==> src/rtl/irrigacao_pkg.sv <==
// irrigacao_pkg: shared types and constants for the irrigation pump sequencer
package irrigacao_pkg;
  typedef enum logic [1:0] {ST_IDLE, ST_RUN, ST_COOLDOWN} estado_t;
  localparam int TEMPO_W = 16;
  localparam int MAX_TEMPO_PADRAO = 100;
  localparam int MIN_TEMPO = 5;
  function automatic logic [TEMPO_W-1:0] limita(input logic [TEMPO_W-1:0] t, input logic [TEMPO_W-1:0] m);
    return (t > m) ? m : t;
  endfunction
endpackage

==> src/rtl/controle_irrigacao_if.sv <==
// controle_irrigacao_if: request handshake, abort and pump status bundle
interface controle_irrigacao_if;
  import irrigacao_pkg::*;
  logic               req_valid;
  logic               req_ready;
  logic [TEMPO_W-1:0] tempo_irrigacao;
  logic               abort;
  logic               bomba_on;
  logic               busy;
  logic               done;
  logic               abortado;
  logic [TEMPO_W-1:0] restante;
  modport master(output req_valid, tempo_irrigacao, abort,
                 input req_ready, bomba_on, busy, done, abortado, restante);
  modport slave(input req_valid, tempo_irrigacao, abort,
                output req_ready, bomba_on, busy, done, abortado, restante);
endinterface

==> src/rtl/controle_irrigacao_gerador_tick.sv <==
// gerador_tick: prescaler with enable and sync clear, one-cycle tick on wrap
module gerador_tick #(
  parameter int DIV = 1000
) (
  input  logic clk,
  input  logic rst,
  input  logic en_i,
  input  logic clr_i,
  output logic tick_o
);
  localparam int W = (DIV > 1) ? $clog2(DIV) : 1;
  logic [W-1:0] cnt_q, cnt_d;
  assign tick_o = en_i && (cnt_q == W'(DIV - 1));
  assign cnt_d  = (clr_i || tick_o) ? '0 : en_i ? cnt_q + W'(1) : cnt_q;
  always_ff @(posedge clk or posedge rst)
    if (rst) cnt_q <= '0;
    else     cnt_q <= cnt_d;
endmodule

==> src/rtl/controle_irrigacao.sv <==
// controle_irrigacao: runs the pump for a clamped number of time units, then enforces a cooldown
module controle_irrigacao
  import irrigacao_pkg::*;
#(
  parameter int CLK_DIV   = 1000,
  parameter int MAX_TEMPO = MAX_TEMPO_PADRAO,
  parameter int COOLDOWN  = 10
) (
  input logic clk,
  input logic rst,
  controle_irrigacao_if.slave bus
);
  localparam int CD_W = (COOLDOWN > 0) ? $clog2(COOLDOWN + 1) : 1;
  localparam int CD_LAST = (COOLDOWN > 0) ? COOLDOWN - 1 : 0;
  localparam estado_t POS_RUN = (COOLDOWN == 0) ? ST_IDLE : ST_COOLDOWN;
  estado_t            state_q, state_d;
  logic [TEMPO_W-1:0] restante_q, restante_d, t_req;
  logic [CD_W-1:0]    cd_q, cd_d;
  logic               bomba_q, busy_q, done_q, done_d, abortado_q, abortado_d;
  logic               tick, hs, fim_cd;
  assign hs     = (state_q == ST_IDLE) && bus.req_valid;
  assign t_req  = limita(bus.tempo_irrigacao, TEMPO_W'(MAX_TEMPO));
  assign fim_cd = tick && (cd_q == CD_W'(CD_LAST));
  assign cd_d   = (state_q == ST_COOLDOWN) ? cd_q + CD_W'(tick) : '0;
  gerador_tick #(.DIV(CLK_DIV)) u_tick (
    .clk   (clk),
    .rst   (rst),
    .en_i  (state_q != ST_IDLE),
    .clr_i (state_d != state_q),
    .tick_o(tick)
  );
  always_comb begin
    state_d    = state_q;
    restante_d = restante_q;
    done_d     = 1'b0;
    abortado_d = 1'b0;
    unique case (state_q)
      ST_IDLE:
        if (hs) begin
          done_d     = (t_req == '0);
          state_d    = (t_req == '0) ? ST_IDLE : ST_RUN;
          restante_d = t_req;
        end
      ST_RUN:
        // abort wins over a coincident final tick
        if (bus.abort || (tick && restante_q == TEMPO_W'(1))) begin
          state_d    = POS_RUN;
          restante_d = '0;
          done_d     = 1'b1;
          abortado_d = bus.abort;
        end else if (tick) restante_d = restante_q - TEMPO_W'(1);
      ST_COOLDOWN: state_d = fim_cd ? ST_IDLE : ST_COOLDOWN;
      default:     state_d = ST_IDLE;
    endcase
  end
  always_ff @(posedge clk or posedge rst)
    if (rst) begin
      state_q    <= ST_IDLE;
      restante_q <= '0;
      cd_q       <= '0;
      bomba_q    <= 1'b0;
      busy_q     <= 1'b0;
      done_q     <= 1'b0;
      abortado_q <= 1'b0;
    end else begin
      state_q    <= state_d;
      restante_q <= restante_d;
      cd_q       <= cd_d;
      bomba_q    <= (state_d == ST_RUN);
      busy_q     <= (state_d != ST_IDLE);
      done_q     <= done_d;
      abortado_q <= abortado_d;
    end
  assign bus.req_ready = (state_q == ST_IDLE);
  assign bus.bomba_on  = bomba_q;
  assign bus.busy      = busy_q;
  assign bus.done      = done_q;
  assign bus.abortado  = abortado_q;
  assign bus.restante  = restante_q;
endmodule
==> src/flat_wrapper.sv <==
// flat-port wrapper written by rule: the top's interface ports become plain ports
module controle_irrigacao_flat import irrigacao_pkg::*;
#(
  parameter int CLK_DIV   = 1000,
  parameter int MAX_TEMPO = MAX_TEMPO_PADRAO,
  parameter int COOLDOWN  = 10
)
  (clk, rst, bus_req_valid, bus_tempo_irrigacao, bus_abort, bus_req_ready, bus_bomba_on, bus_busy, bus_done, bus_abortado, bus_restante);
  controle_irrigacao_if bus_i ();
  input logic clk;
  input logic rst;
  input wire logic [$bits(bus_i.req_valid)-1:0] bus_req_valid;
  input wire logic [$bits(bus_i.tempo_irrigacao)-1:0] bus_tempo_irrigacao;
  input wire logic [$bits(bus_i.abort)-1:0] bus_abort;
  output wire logic [$bits(bus_i.req_ready)-1:0] bus_req_ready;
  output wire logic [$bits(bus_i.bomba_on)-1:0] bus_bomba_on;
  output wire logic [$bits(bus_i.busy)-1:0] bus_busy;
  output wire logic [$bits(bus_i.done)-1:0] bus_done;
  output wire logic [$bits(bus_i.abortado)-1:0] bus_abortado;
  output wire logic [$bits(bus_i.restante)-1:0] bus_restante;
  assign bus_i.req_valid = bus_req_valid;
  assign bus_i.tempo_irrigacao = bus_tempo_irrigacao;
  assign bus_i.abort = bus_abort;
  assign bus_req_ready = bus_i.req_ready;
  assign bus_bomba_on = bus_i.bomba_on;
  assign bus_busy = bus_i.busy;
  assign bus_done = bus_i.done;
  assign bus_abortado = bus_i.abortado;
  assign bus_restante = bus_i.restante;
  controle_irrigacao #(.CLK_DIV(CLK_DIV), .MAX_TEMPO(MAX_TEMPO), .COOLDOWN(COOLDOWN)) u_core (.clk(clk), .rst(rst), .bus(bus_i));
endmodule
==> config.mk <==
export PLATFORM = asap7
export DESIGN_NAME = controle_irrigacao_flat
export DESIGN_NICKNAME = d
export VERILOG_FILES = /design/src/rtl/irrigacao_pkg.sv /design/src/rtl/controle_irrigacao_if.sv /design/src/rtl/controle_irrigacao_gerador_tick.sv /design/src/rtl/controle_irrigacao.sv /design/src/flat_wrapper.sv
export SDC_FILE = /design/constraint.sdc
export NUM_CORES = 1
export LEC_CHECK = 0
export BUFFER_PORTS_ARGS = -buffer_cell BUFx2_ASAP7_75t_R
export CAP_MARGIN = 25
export CORE_AREA = 1.2 1.2 10.1 10.3
export CORNER = TC
export CTS_BUF_LIST = BUFx4_ASAP7_75t_R BUFx8_ASAP7_75t_R
export CTS_CLUSTER_SIZE = 20
export DETAILED_ROUTE_END_ITERATION = 10
export DIE_AREA = 0 0 11.3 11.5
export GPL_ROUTABILITY_DRIVEN = 0
export HOLD_SLACK_MARGIN = 3.0
export PLACE_DENSITY_LB_ADDON = 0.2
export SETUP_SLACK_MARGIN = 50.0
export SLEW_MARGIN = 30
export SYNTH_ARGS = -nofsm -noshare
export SYNTH_HDL_FRONTEND = slang
export SYNTH_SLANG_ARGS = --single-unit
==> constraint.sdc <==
# times in ps, capacitances in fF
create_clock -name clk -period 350 [get_ports clk]
set_clock_uncertainty 20 [all_clocks]
set_input_delay 70 -clock clk [delete_from_list [all_inputs] [get_ports clk]]
set_output_delay 70 -clock clk [all_outputs]
set_load 0.5 [all_outputs]
**Yosys cells after proc, flatten, opt, wreduce, memory -nomap -nowiden**

Cells that the tools add are included.

- Flip-flop bits (word level): 36
- Input port bits: 20
- Output and inout bits: 21
- Word-level logic and storage cells: 52

- Add/sub/neg operators: 3
- Magnitude comparators: 1
- Equality and inequality tests: 9
- Mux-type cells: 18
- Reductions and logical operators: 13

Operator list:

| cell | number |
|---|---|
| $mux 16 | 4 |
| $pmux 16 s2 | 1 |
| $mux 10 | 2 |
| $eq 16x1->1 const B | 1 |
| $gt 16x7->1 const B | 1 |
| $logic_not 16->1 | 1 |
| $sub 16x1->16 const B | 1 |
| $add 10x1->10 const B | 1 |
| $eq 10x10->1 const B | 1 |
| $reduce_bool 2->1 | 4 |
| $mux 2 | 3 |
| $pmux 2 s3 | 1 |
| $mux 1 | 5 |
| $add 4x1->4 | 1 |
| $eq 2x1->1 const B | 2 |
| $eq 4x4->1 const B | 1 |
| $logic_and 1x1->1 | 4 |
| $mux 4 | 1 |
| $ne 3x1->1 const B | 1 |
| $reduce_and 3->1 | 1 |
| $eq 2x2->1 const B | 1 |
| $logic_not 2->1 | 1 |
| $logic_or 1x1->1 | 2 |
| $ne 2x1->1 const B | 1 |
| 2 further kinds | 2 |

**Longest topological paths before layout**

Gate-level depths: netlist of run 1.

- Depth in word-level cells: 9
- Depth in mapped cells: 9
- Mapped depth without buffers: 6

**By module**

A second synthesis of run 1 with hierarchy kept.

- Cells, all modules: 213
- Area, all modules: 30.574 µm²

By module, submodules not included:

| module | instances | cells an instance | area each (µm²) | seq. area each (µm²) |
|---|---|---|---|---|
| controle_irrigacao | 1 | 160 | 22.628 | 9.477 |
| gerador_tick | 1 | 53 | 7.946 | 3.791 |

**Worst setup path before layout of run 1**

Ideal clock, no wire load.

- Path kind: flip-flop to flip-flop
- Start: reg u_core.state_q[1]
- End: reg u_core.u_tick.cnt_q[9]
- Setup time: 18.6 ps
- Arrival: 291.5 ps
- Required time: 311.4 ps
- Path slack: 19.9 ps
- Stages on the path, launching flop included: 8
- Buffers on the path: 1
- Period minus slack after synthesis: 330.1 ps
- Cells stage by stage: DFFASRHQNx1 > BUFx3 > AO211x2 > OR2x6 > OR4x1 > OR4x1 > XOR2x2 > AND2x4

- Longest elaborated chain between the ends: 9
- Elaborated cells on any way between the ends: 17
- Those cells by class: eq/ne (3); mux (5); reduce/logical (9)

RTL lines:

| element | RTL line | text |
|---|---|---|
| start, declared | controle_irrigacao.sv:16 | `estado_t state_q, state_d;` |
| start signal, assigned | controle_irrigacao.sv:66 | `state_q <= state_d;` |
| $reduce_bool 2->1 | controle_irrigacao.sv:28 | `.en_i (state_q != ST_IDLE),` |
| $logic_and 1x1->1 | controle_irrigacao_gerador_tick.sv:13 | `assign tick_o = en_i && (cnt_q == W'(DIV - 1));` |
| $logic_and 1x1->1 | controle_irrigacao.sv:46 | `if (bus.abort \|\| (tick && restante_q == TEMPO_W'(1))) begin` |
| $logic_or 1x1->1 | controle_irrigacao.sv:46 |  |
| $mux 2 | controle_irrigacao.sv:46 |  |
| $pmux 2 s3 | controle_irrigacao.sv:37 | `unique case (state_q)` |
| $ne 2x2->1 | controle_irrigacao.sv:29 | `.clr_i (state_d != state_q),` |
| $logic_or 1x1->1 | controle_irrigacao_gerador_tick.sv:14 | `assign cnt_d = (clr_i \|\| tick_o) ? '0 : en_i ? cnt_q + W'(1) : cnt_q;` |
| $mux 10 or $reduce_bool 2->1 (tied branches) | - |  |
| end signal, assigned | controle_irrigacao_gerador_tick.sv:17 | `else cnt_q <= cnt_d;` |
| end, declared | controle_irrigacao_gerador_tick.sv:12 | `logic [W-1:0] cnt_q, cnt_d;` |

Parallel ways exist; a longest one is shown, timed or not.
A chain may end at the register's enable or synchronous reset.

**Worst setup path in the final report of run 1**

- Start: reg u_core.u_tick.cnt_q[8]
- End: reg u_core.restante_q[8], in the netlist u_core.bus.restante[8]

- Longest elaborated chain between the ends: 6
- Elaborated cells on any way between the ends: 8
- Those cells by class: eq/ne (2); mux (2); reduce/logical (4)

RTL lines:

| element | RTL line | text |
|---|---|---|
| $eq 10x10->1 * | controle_irrigacao_gerador_tick.sv:13 |  |
| $logic_and 1x1->1 * | controle_irrigacao_gerador_tick.sv:13 |  |
| $logic_and 1x1->1 | controle_irrigacao.sv:46 |  |
| $logic_or 1x1->1 | controle_irrigacao.sv:46 |  |
| $ne 3x1->1 (no source line) or $mux 16 (tied branches) | - |  |
| $reduce_and 3->1 (no source line) or $pmux 16 s2 (tied branches) | - |  |
| end signal, assigned | controle_irrigacao.sv:67 | `restante_q <= restante_d;` |
| end, declared | controle_irrigacao.sv:17 | `logic [TEMPO_W-1:0] restante_q, restante_d, t_req;` |

Every way passes the cells marked *; elsewhere a longest branch is shown, timed or not.

==> impl_metrics.yaml, run 1 <==
clock_network:
  cts_made_buffers: 5
  cts_hold_buf: 0
  cts_sinks: 35
  clock_path_buffers: 2
  clk_pin_slew_ps: 22
  tritoncts: "built"
  clk_root_buffer_cell: "BUFx4"
  clk_latency_ps: 56
  h-tree-depth: 2
timing:
  finalSetupViolations: 0
  post-route-min-period_ps: 316.2
  drv_slew: 0
  relSlewSlack_pct: 65.92
  final_hold_viol_count: 0
  tightest_slew_ps: 109.1
  tns_ps: 0
  rsz0062_at_grt: "yes"
  finalCritPeriodShare_pct: 90.35
  max_freq_mhz: 3162
global_routing:
  grt_max_degree: 36
  grt_pass1_vias: 2343
  grt_pass1_wl_um: 1088
  overflow: 0
  track_usage_pct: 6.432
setup_path:
  worstPathArrival_ps: 346
  crit_end: "u_core.bus.restante[8]"
  worstRegToRegCells: 8
  worstReg2RegStart: "u_core.u_tick.cnt_q[8]"
  cp_data_required_time_ps: 380
  crit_type: "register to register"
  rrSetupSlack_ps: 34
  critPathLaunchType: "register"
  end_kind: "register"
  crit_path_max_fanout: 6
  r2r-end: "u_core.bus.restante[8]"
  cp-startpoint: "u_core.u_tick.cnt_q[8]"
place:
  port_buffers: 40
  dpl.hpwl_um: 465.8
pwr:
  total_power_mw: 0.4880
  leakage_nw: 34.20
  peakVddDrop_mv: 3.119
  p_seq_share_pct: 26.0
  p_clk_share_pct: 16.0
  switching_power_mw: 0.1911
  p_comb_share_pct: 58.0
  intPower_mw: 0.2969
  sw_frac_of_total_pct: 39.15
  p_per_area_nw_per_um2: 11780
final_layout:
  fin_nets: 344
  final_common_cell: "BUFx2"
  diodes: 0
  final_cell_mix: "BUFx2, DFFASRHQNx1, TIEHIx1"
  syn_to_final_growth_pct: 36.15
  final_layout_size_suffix_gt1_share_pct: 44.00
floorplan:
  die_h_um: 11.50
  start_util_pct: 38.54
  rows: 33
  fp.dieArea_um2: 130.0
  pin_count: 41
  core_area_um2: 78.91
  die_w_um: 11.30
routing:
  drt-total-wl_um: 671
  wl_per_cell_um: 1.716
  drt_iter0_drc: 38
  via_count: 2447
  drtAntennaViolNets: 0
  routed_via_density: 6.258
  firstDrtPassIters: 3
  drc: 0
synth:
  synth_top_area_share_pct: 43.62
  synth_seq_cells: 35
  ys_warn_count: 1
  yosysTopAreaCell: "DFFASRHQNx1"
  netlist_area_um2: 30.41
  syn_area_per_cell_um2: 0.1455
  yosys.cell_types.count: 39
  synthCells: 209
  synth_area_leaders: "DFFASRHQNx1, AND3x1, OAI21x1"
  seq_area_frac_synth_pct: 43.62
worst_hold_path:
  worst_hold_path_type: "input pin to register"
run_status:
  status: "completed"
flow_run:
  cap_violations: 0
-- power by group through the flow --
stage | Sequential [mW] | Clock (mW) | Combinational (mW)
5_1_grt | 0.128 | 0.0838 | 0.297
4_1_cts | 0.127 | 0.0800 | 0.273
3_5_place_dp | 0.130 | 0 | 0.233
2_1_floorplan | 0.131 | 0 | 0.190
3_3_place_gp | 0.130 | 0 | 0.232
6_report | 0.127 | 0.0782 | 0.283
-- area by class of cell --
| cell class | instances | area (um2) |
|---|---|---|
| fillers | 427 | 37.50 |
| multi-input cells | 143 | 15.88 |
| repair buffers | 77 | 6.794 |
| inverters | 27 | 1.196 |
| flip-flops and latches | 35 | 13.27 |
| clock inverters | 2 | 0.1312 |
| clock buffers | 6 | 0.6853 |
| tie cells | 35 | 1.531 |
| well taps | 66 | 1.925 |
-- critical path: stages (launching register included) --
cell and delay [ps]:
DFFASRHQNx1 69, OR4x1 41, OR4x2 49, NOR2x2 19
BUFx6f 23, AO21x2 26, BUFx6f 23, OAI21x1 10
AO32x1 31
-- metrics by stage --
stage | std cells | utilization (%) | hold WS, ps | setup slack, ps | cell area (um2)
global route | 391 | 52.48 | 15.10 | 25.47 | 41.41
detailed placement | 358 | 47.51 | 44.60 | 20.68 | 37.49
global placement | 358 | 47.51 | 45.30 | 23.68 | 37.49
floorplan | 243 | - | 41.65 | 23.24 | 32.13
CTS | 386 | 51.52 | 15.19 | 28.41 | 40.65
finish | 391 | 52.48 | 15.70 | 33.77 | 41.41
-- cell usage after synthesis, drive strengths merged --
| master | count |
|---|---|
| NOR3 | 1 |
| NAND2 | 9 |
| TIEHI | 1 |
| AND4 | 7 |
| OR4 | 8 |
| AO211 | 1 |
| DFFASRHQN | 35 |
| INV | 27 |
| OA211 | 2 |
| BUF | 6 |
| OA21 | 8 |
| AOI22 | 1 |
| OR2 | 7 |
| OAI22 | 2 |
| OAI21 | 11 |
| OR3 | 9 |
| AO22 | 7 |
| AO221 | 2 |
| NOR2 | 3 |
| AO32 | 6 |
| AOI21 | 1 |
| AND5 | 1 |
| OR5 | 2 |
| AND3 | 16 |
| XOR2 | 5 |
| XNOR2 | 2 |
| AND2 | 14 |
| AO21 | 15 |
-- per-layer routing --
metal / routed length, um / up-vias / track usage (%)
M4: 53 / 31 / 2.326
M2: 244 / 1344 / 13.66
M3: 346 / 131 / 13.41
M5: 26 / 0 / 1.918
M7: 0 / - / 0
M1: - / 941 / -
M6: 0 / 0 / 0
-- sequential cells by signal (all words and copies together) (netlist names) --
| register | count |
|---|---|
| u_core.bus.bomba_on | 1 |
| u_core.bus.done | 1 |
| u_core.bus.restante | 16 |
| u_core.cd_q | 4 |
| u_core.state_q | 1 |
| u_core.u_tick.cnt_q | 10 |
| u_core.bus.busy | 1 |
| u_core.bus.abortado | 1 |
-- logic make-up after synthesis --
logic type / Yosys count / share of synthesized area, %
buf+inv: 33 / 6.568
simple gates: 77 / 24.64
xor+xnor: 7 / 3.691
other cells: 1 / 0.1438
flops: 35 / 43.62
compound gates: 56 / 21.33
-- how the worst min path moves through the flow --
stage                           start                      to  cells after the start
2_1_floorplan  u_core.bus.restante[3]  u_core.bus.restante[3]                      1
3_3_place_gp   u_core.bus.restante[3]  u_core.bus.restante[3]                      1
3_5_place_dp   u_core.bus.restante[3]  u_core.bus.restante[3]                      1
4_1_cts        bus_tempo_irrigacao[3]  u_core.bus.restante[3]                      3
5_1_grt        bus_tempo_irrigacao[3]  u_core.bus.restante[3]                      3
6_report       bus_tempo_irrigacao[3]  u_core.bus.restante[3]                      3
-- timing repair --
item / 4_1_cts / 5_1_grt
gates resized for setup: 9 / 6
setup endpoints to repair: 21 / 33
setup buffers: 16 / 5
pin swaps: 10 / 15
cloned: 4 / 0
(Power assumes the default switching activity.)
==> run 2, diff against run 1 <==
--- a/config.mk
+++ b/config.mk
@@ -16,7 +16,6 @@
 export GPL_ROUTABILITY_DRIVEN = 0
 export HOLD_SLACK_MARGIN = 3.0
 export PLACE_DENSITY_LB_ADDON = 0.2
-export SETUP_SLACK_MARGIN = 50.0
 export SLEW_MARGIN = 30
 export SYNTH_ARGS = -nofsm -noshare
 export SYNTH_HDL_FRONTEND = slang
==> run 2 against run 1 <==
Effect of this change: critical path depth is 1 lower; via count shrank 5.2%; combinational power is 22% lower; largest cell class unchanged.
==> impl_metrics.yaml, run 2 (same netlist as run 1, synthesis figures left out) <==
run_status:
  status: "completed"
final_layout:
  diodes: 0
  final_common_cell: "BUFx2"
  final_cell_mix: "BUFx2, DFFASRHQNx1, TIEHIx1"
  fillCellCount: 452
  syn_to_final_growth_pct: 24.30
  multi_input_area_um2: 15.10
  fin_nets: 316
  largest_reg_flops: 16
  final_layout_size_suffix_gt1_share_pct: 38.05
  regArea_um2: 13.27
timing:
  tns_ps: 0
  finalCritPeriodShare_pct: 95.18
  tightest_slew_ps: 108.8
  max_freq_mhz: 3002
  finalSetupViolations: 0
  post-route-min-period_ps: 333.1
  drv_slew: 0
  relSlewSlack_pct: 66.00
  rsz0062_at_grt: "no"
  final_hold_viol_count: 0
floorplan:
  fp.dieArea_um2: 130.0
  start_util_pct: 38.54
  die_w_um: 11.30
  core_area_um2: 78.91
  die_h_um: 11.50
  rows: 33
  pin_count: 41
pwr:
  switching_power_mw: 0.1724
  leakage_nw: 27.76
  p_seq_share_pct: 30.1
  sw_frac_of_total_pct: 40.16
  p_comb_share_pct: 51.7
  p_clk_share_pct: 18.3
  total_power_mw: 0.4294
  peakVddDrop_mv: 2.884
  intPower_mw: 0.2569
  p_per_area_nw_per_um2: 11360
routing:
  via_count: 2320
  drc: 0
  drtAntennaViolNets: 0
  firstDrtPassIters: 2
  routed_via_density: 6.391
  wl_per_cell_um: 1.680
  drt-total-wl_um: 610
  drt_iter0_drc: 69
clock_network:
  postCtsSetupBuffers: 0
  tritoncts: "built"
  clock_path_buffers: 2
  clk_root_buffer_cell: "BUFx4"
  cts_hold_buf: 0
  clk_latency_ps: 56
  h-tree-depth: 2
  cts_sinks: 35
  cts_resized: 0
  clk_pin_slew_ps: 23
  cts_made_buffers: 5
setup_path:
  critPathLaunchType: "register"
  worst_path_dominant_cell_family: "simple AND/OR/NAND/NOR gates"
  worstPathArrival_ps: 363
  cp_data_required_time_ps: 380
  crit_slowest_cell: "DFFASRHQNx1"
  crit_path_max_fanout: 8
  end_kind: "register"
  path_cells: "OR4x1 -> OR4x2 -> NOR2x2 -> OA21x2 -> BUFx3 -> OAI21x1 -> AO32x1"
  crit_type: "register to register"
  critPathBufInv: 1
  max_stage_delay_ps: 71
global_routing:
  grt_max_degree: 36
  grt_pass1_wl_um: 986
  overflow: 0
  track_usage_pct: 5.857
  grt_pass1_vias: 2183
worst_hold_path:
  worst_hold_path_type: "input pin to register"
place:
  dpl.hpwl_um: 463.9
  port_buffers: 40
flow_run:
  cap_violations: 0
[run 2: per-stage QoR]
step / util [%] / hold WS (ps) / area [um2] / instances / worst slack [ps]
global route: 47.91 / 16.28 / 37.81 / 363 / 9.005
floorplan: - / 41.65 / 31.90 / 243 / 19.94
global placement: 46.88 / 47.70 / 36.99 / 355 / 15.55
finish: 47.91 / 17.61 / 37.81 / 363 / 16.87
detailed placement: 46.88 / 49.58 / 36.99 / 355 / 12.19
CTS: 47.91 / 16.77 / 37.81 / 363 / 17.24
[run 2: cell type report]
cell class,instances,area share (%)
clock buffer,6,1.813
clock inverter,2,0.3471
inverter,27,3.162
multi-input combinational,140,39.95
sequential,35,35.09
tap,66,5.091
tie,35,4.049
timing repair buffer,52,10.49
[run 2: worst paths after layout]
check / from / endpoint / slack, ps / cells past startpoint
max: u_core.u_tick.cnt_q[8] / u_core.bus.restante[6] / 17 / 7
min: bus_tempo_irrigacao[3] / u_core.bus.restante[3] / 18 / 3
max reg2reg: u_core.u_tick.cnt_q[8] / u_core.bus.restante[6] / 17 / 7
min reg2reg: u_core.bus.restante[3] / u_core.bus.restante[3] / 49 / 1
max in group asynchronous: rst / u_core.state_q[1] / 253 / 3
min in group asynchronous: rst / u_core.bus.restante[13] / 30 / 3
[run 2: worst reg2reg max path, stage by stage, from the launching register on]
cell and delay [ps]:
DFFASRHQNx1 71, OR4x1 43, OR4x2 53, NOR2x2 21, OA21x2 41, BUFx3 34, OAI21x1 13, AO32x1 32
[run 2: power by group through the flow]
stage	Clock, mW	Combinational (mW)	Sequential [mW]
final	0.0785	0.222	0.129
after global routing	0.0827	0.235	0.131
after CTS	0.0798	0.223	0.129
after detailed placement	0	0.222	0.132
after global placement	0	0.222	0.131
after floorplan	0	0.188	0.130
[run 2: routing by layer]
layer	wire length, um	vias to the layer above	part of all wire (%)	GRT usage [%]
M2	222	1269	36	12.45
M5	28	0	4.6	2.232
M7	0	-	0	0
M3	306	134	50	11.76
M4	53	37	8.7	2.231
M1	-	880	-	-
M6	0	0	0	0
==> run 3, diff against run 2 <==
--- a/config.mk
+++ b/config.mk
@@ -6,13 +6,11 @@
 export NUM_CORES = 1
 export LEC_CHECK = 0
 export BUFFER_PORTS_ARGS = -buffer_cell BUFx2_ASAP7_75t_R
-export CAP_MARGIN = 25
-export CORE_AREA = 1.2 1.2 10.1 10.3
+export CORE_AREA = 1.5 1.5 10.4 10.6
 export CORNER = TC
-export CTS_BUF_LIST = BUFx4_ASAP7_75t_R BUFx8_ASAP7_75t_R
 export CTS_CLUSTER_SIZE = 20
 export DETAILED_ROUTE_END_ITERATION = 10
-export DIE_AREA = 0 0 11.3 11.5
+export DIE_AREA = 0 0 11.9 12.1
 export GPL_ROUTABILITY_DRIVEN = 0
 export HOLD_SLACK_MARGIN = 3.0
 export PLACE_DENSITY_LB_ADDON = 0.2
==> run 3 against run 2 <==
Effect of this change: critical endpoint unchanged; total power fell by 3.1%; count of clock-buffer cells in the layout fell by 1; combinational power rose by 2%; critical path depth did not move; sequential power barely moved; clock power fell by 20%; sequential share of layout area rose by 0.15 points.
==> impl_metrics.yaml, run 3 (same netlist as run 1, synthesis figures left out) <==
global_routing:
  track_usage_pct: 5.445
  grt_pass1_wl_um: 1013
  overflow: 0
  grt_pass1_vias: 2142
  grt_max_degree: 36
clock_network:
  cts_hold_buf: 0
  clk_pin_slew_ps: 37
  clock_path_buffers: 2
  cts_sinks: 35
  tritoncts: "built"
  clk_latency_ps: 54
  h-tree-depth: 2
  cts_resized: 0
  clk_root_buffer_cell: "BUFx2"
  postCtsSetupBuffers: 0
  cts_made_buffers: 5
routing:
  m3_length_um: 311
  highest_layer: "M5"
  firstDrtPassIters: 4
  drt-total-wl_um: 620
  routed_via_density: 6.204
  wl_per_cell_um: 1.708
  drtAntennaViolNets: 0
  drc: 0
  wl_m2_um: 223
  drt_iter0_drc: 71
  m4_length_um: 58
  via_count: 2252
pwr:
  peakVddDrop_mv: 3.431
  leakage_nw: 27.51
  p_per_area_nw_per_um2: 11050
final_layout:
  regArea_um2: 13.27
  final_cell_mix: "BUFx2, DFFASRHQNx1, TIEHIx1"
  multi_input_area_um2: 15.10
  diodes: 0
  final_layout_size_suffix_gt1_share_pct: 38.05
  largest_reg_flops: 16
  fillCellCount: 460
  fin_nets: 316
  syn_to_final_growth_pct: 23.78
  final_common_cell: "BUFx2"
floorplan:
  die_w_um: 11.90
  core_area_um2: 78.91
  pin_count: 41
  die_h_um: 12.10
  start_util_pct: 38.54
  fp.dieArea_um2: 144.0
  rows: 33
setup_path:
  crit_type: "register to register"
  crit_path_max_fanout: 10
  worstPathArrival_ps: 370
  end_kind: "register"
  cp_data_required_time_ps: 381
  critPathLaunchType: "register"
timing:
  finalSetupViolations: 0
  rsz0062_at_grt: "no"
  tns_ps: 0
  relSlewSlack_pct: 65.91
  tightest_slew_ps: 109.1
  finalCritPeriodShare_pct: 96.99
  post-route-min-period_ps: 339.5
  max_freq_mhz: 2946
  final_hold_viol_count: 0
  drv_slew: 0
  worst_slack_ps: 10.52
place:
  port_buffers: 40
  dpl.hpwl_um: 476.8
  place_ws_ps: 11.97
worst_hold_path:
  worst_hold_path_type: "input pin to register"
run_status:
  status: "completed"
flow_run:
  cap_violations: 0
run 3: final timing paths:
path	startpoint	endpoint	slack, ps	depth (start not counted)
max	u_core.u_tick.cnt_q[8]	u_core.bus.restante[6]	11	7
min	bus_tempo_irrigacao[3]	u_core.bus.restante[3]	12	3
max reg2reg	u_core.u_tick.cnt_q[8]	u_core.bus.restante[6]	11	7
min reg2reg	u_core.bus.restante[3]	u_core.bus.restante[3]	45	1
max in group asynchronous	rst	u_core.bus.done	252	3
min in group asynchronous	rst	u_core.bus.restante[14]	25	3
run 3: critical path, cell delays in order (launching register included):
cell	delay [ps]
DFFASRHQNx1	74
OR4x1	42
OR4x2	54
NOR2x2	20
OA21x2	46
BUFx6f	32
OAI21x1	11
AO32x1	32
run 3: per-stage QoR:
stage | total power, mW | utilization, % | std cells | hold slack [ps] | area, um2
finish | 0.4161 | 47.71 | 363 | 12.39 | 37.65
floorplan | 0.3183 | - | 243 | 41.65 | 31.90
global route | 0.4352 | 47.71 | 363 | 9.991 | 37.65
CTS | 0.4187 | 47.71 | 363 | 11.40 | 37.65
global placement | 0.3564 | 46.95 | 355 | 46.17 | 37.05
detailed placement | 0.3573 | 46.95 | 355 | 46.30 | 37.05
run 3: layer usage:
| layer | vias up | global-route usage (%) |
|---|---|---|
| M4 | 30 | 2.407 |
| M7 | - | 0 |
| M6 | 0 | 0 |
| M2 | 1229 | 11.06 |
| M5 | 0 | 1.943 |
| M1 | 880 | - |
| M3 | 113 | 11.14 |
run 3: layout make-up:
class / count / share of cell area (%)
clock buffer: 5 / 0.9682
clock inverter: 3 / 0.6197
inverter: 27 / 3.176
multi-input combinational: 140 / 40.12
sequential: 35 / 35.24
tap: 66 / 5.112
tie: 35 / 4.067
timing repair buffer: 52 / 10.69
run 3: where the power goes:
group          switching [mW]  internal [mW]  total [mW]
sequential             0.0176          0.110       0.127
clock                  0.0447         0.0184      0.0630
combinational           0.114          0.111       0.226
total                   0.177          0.239       0.416
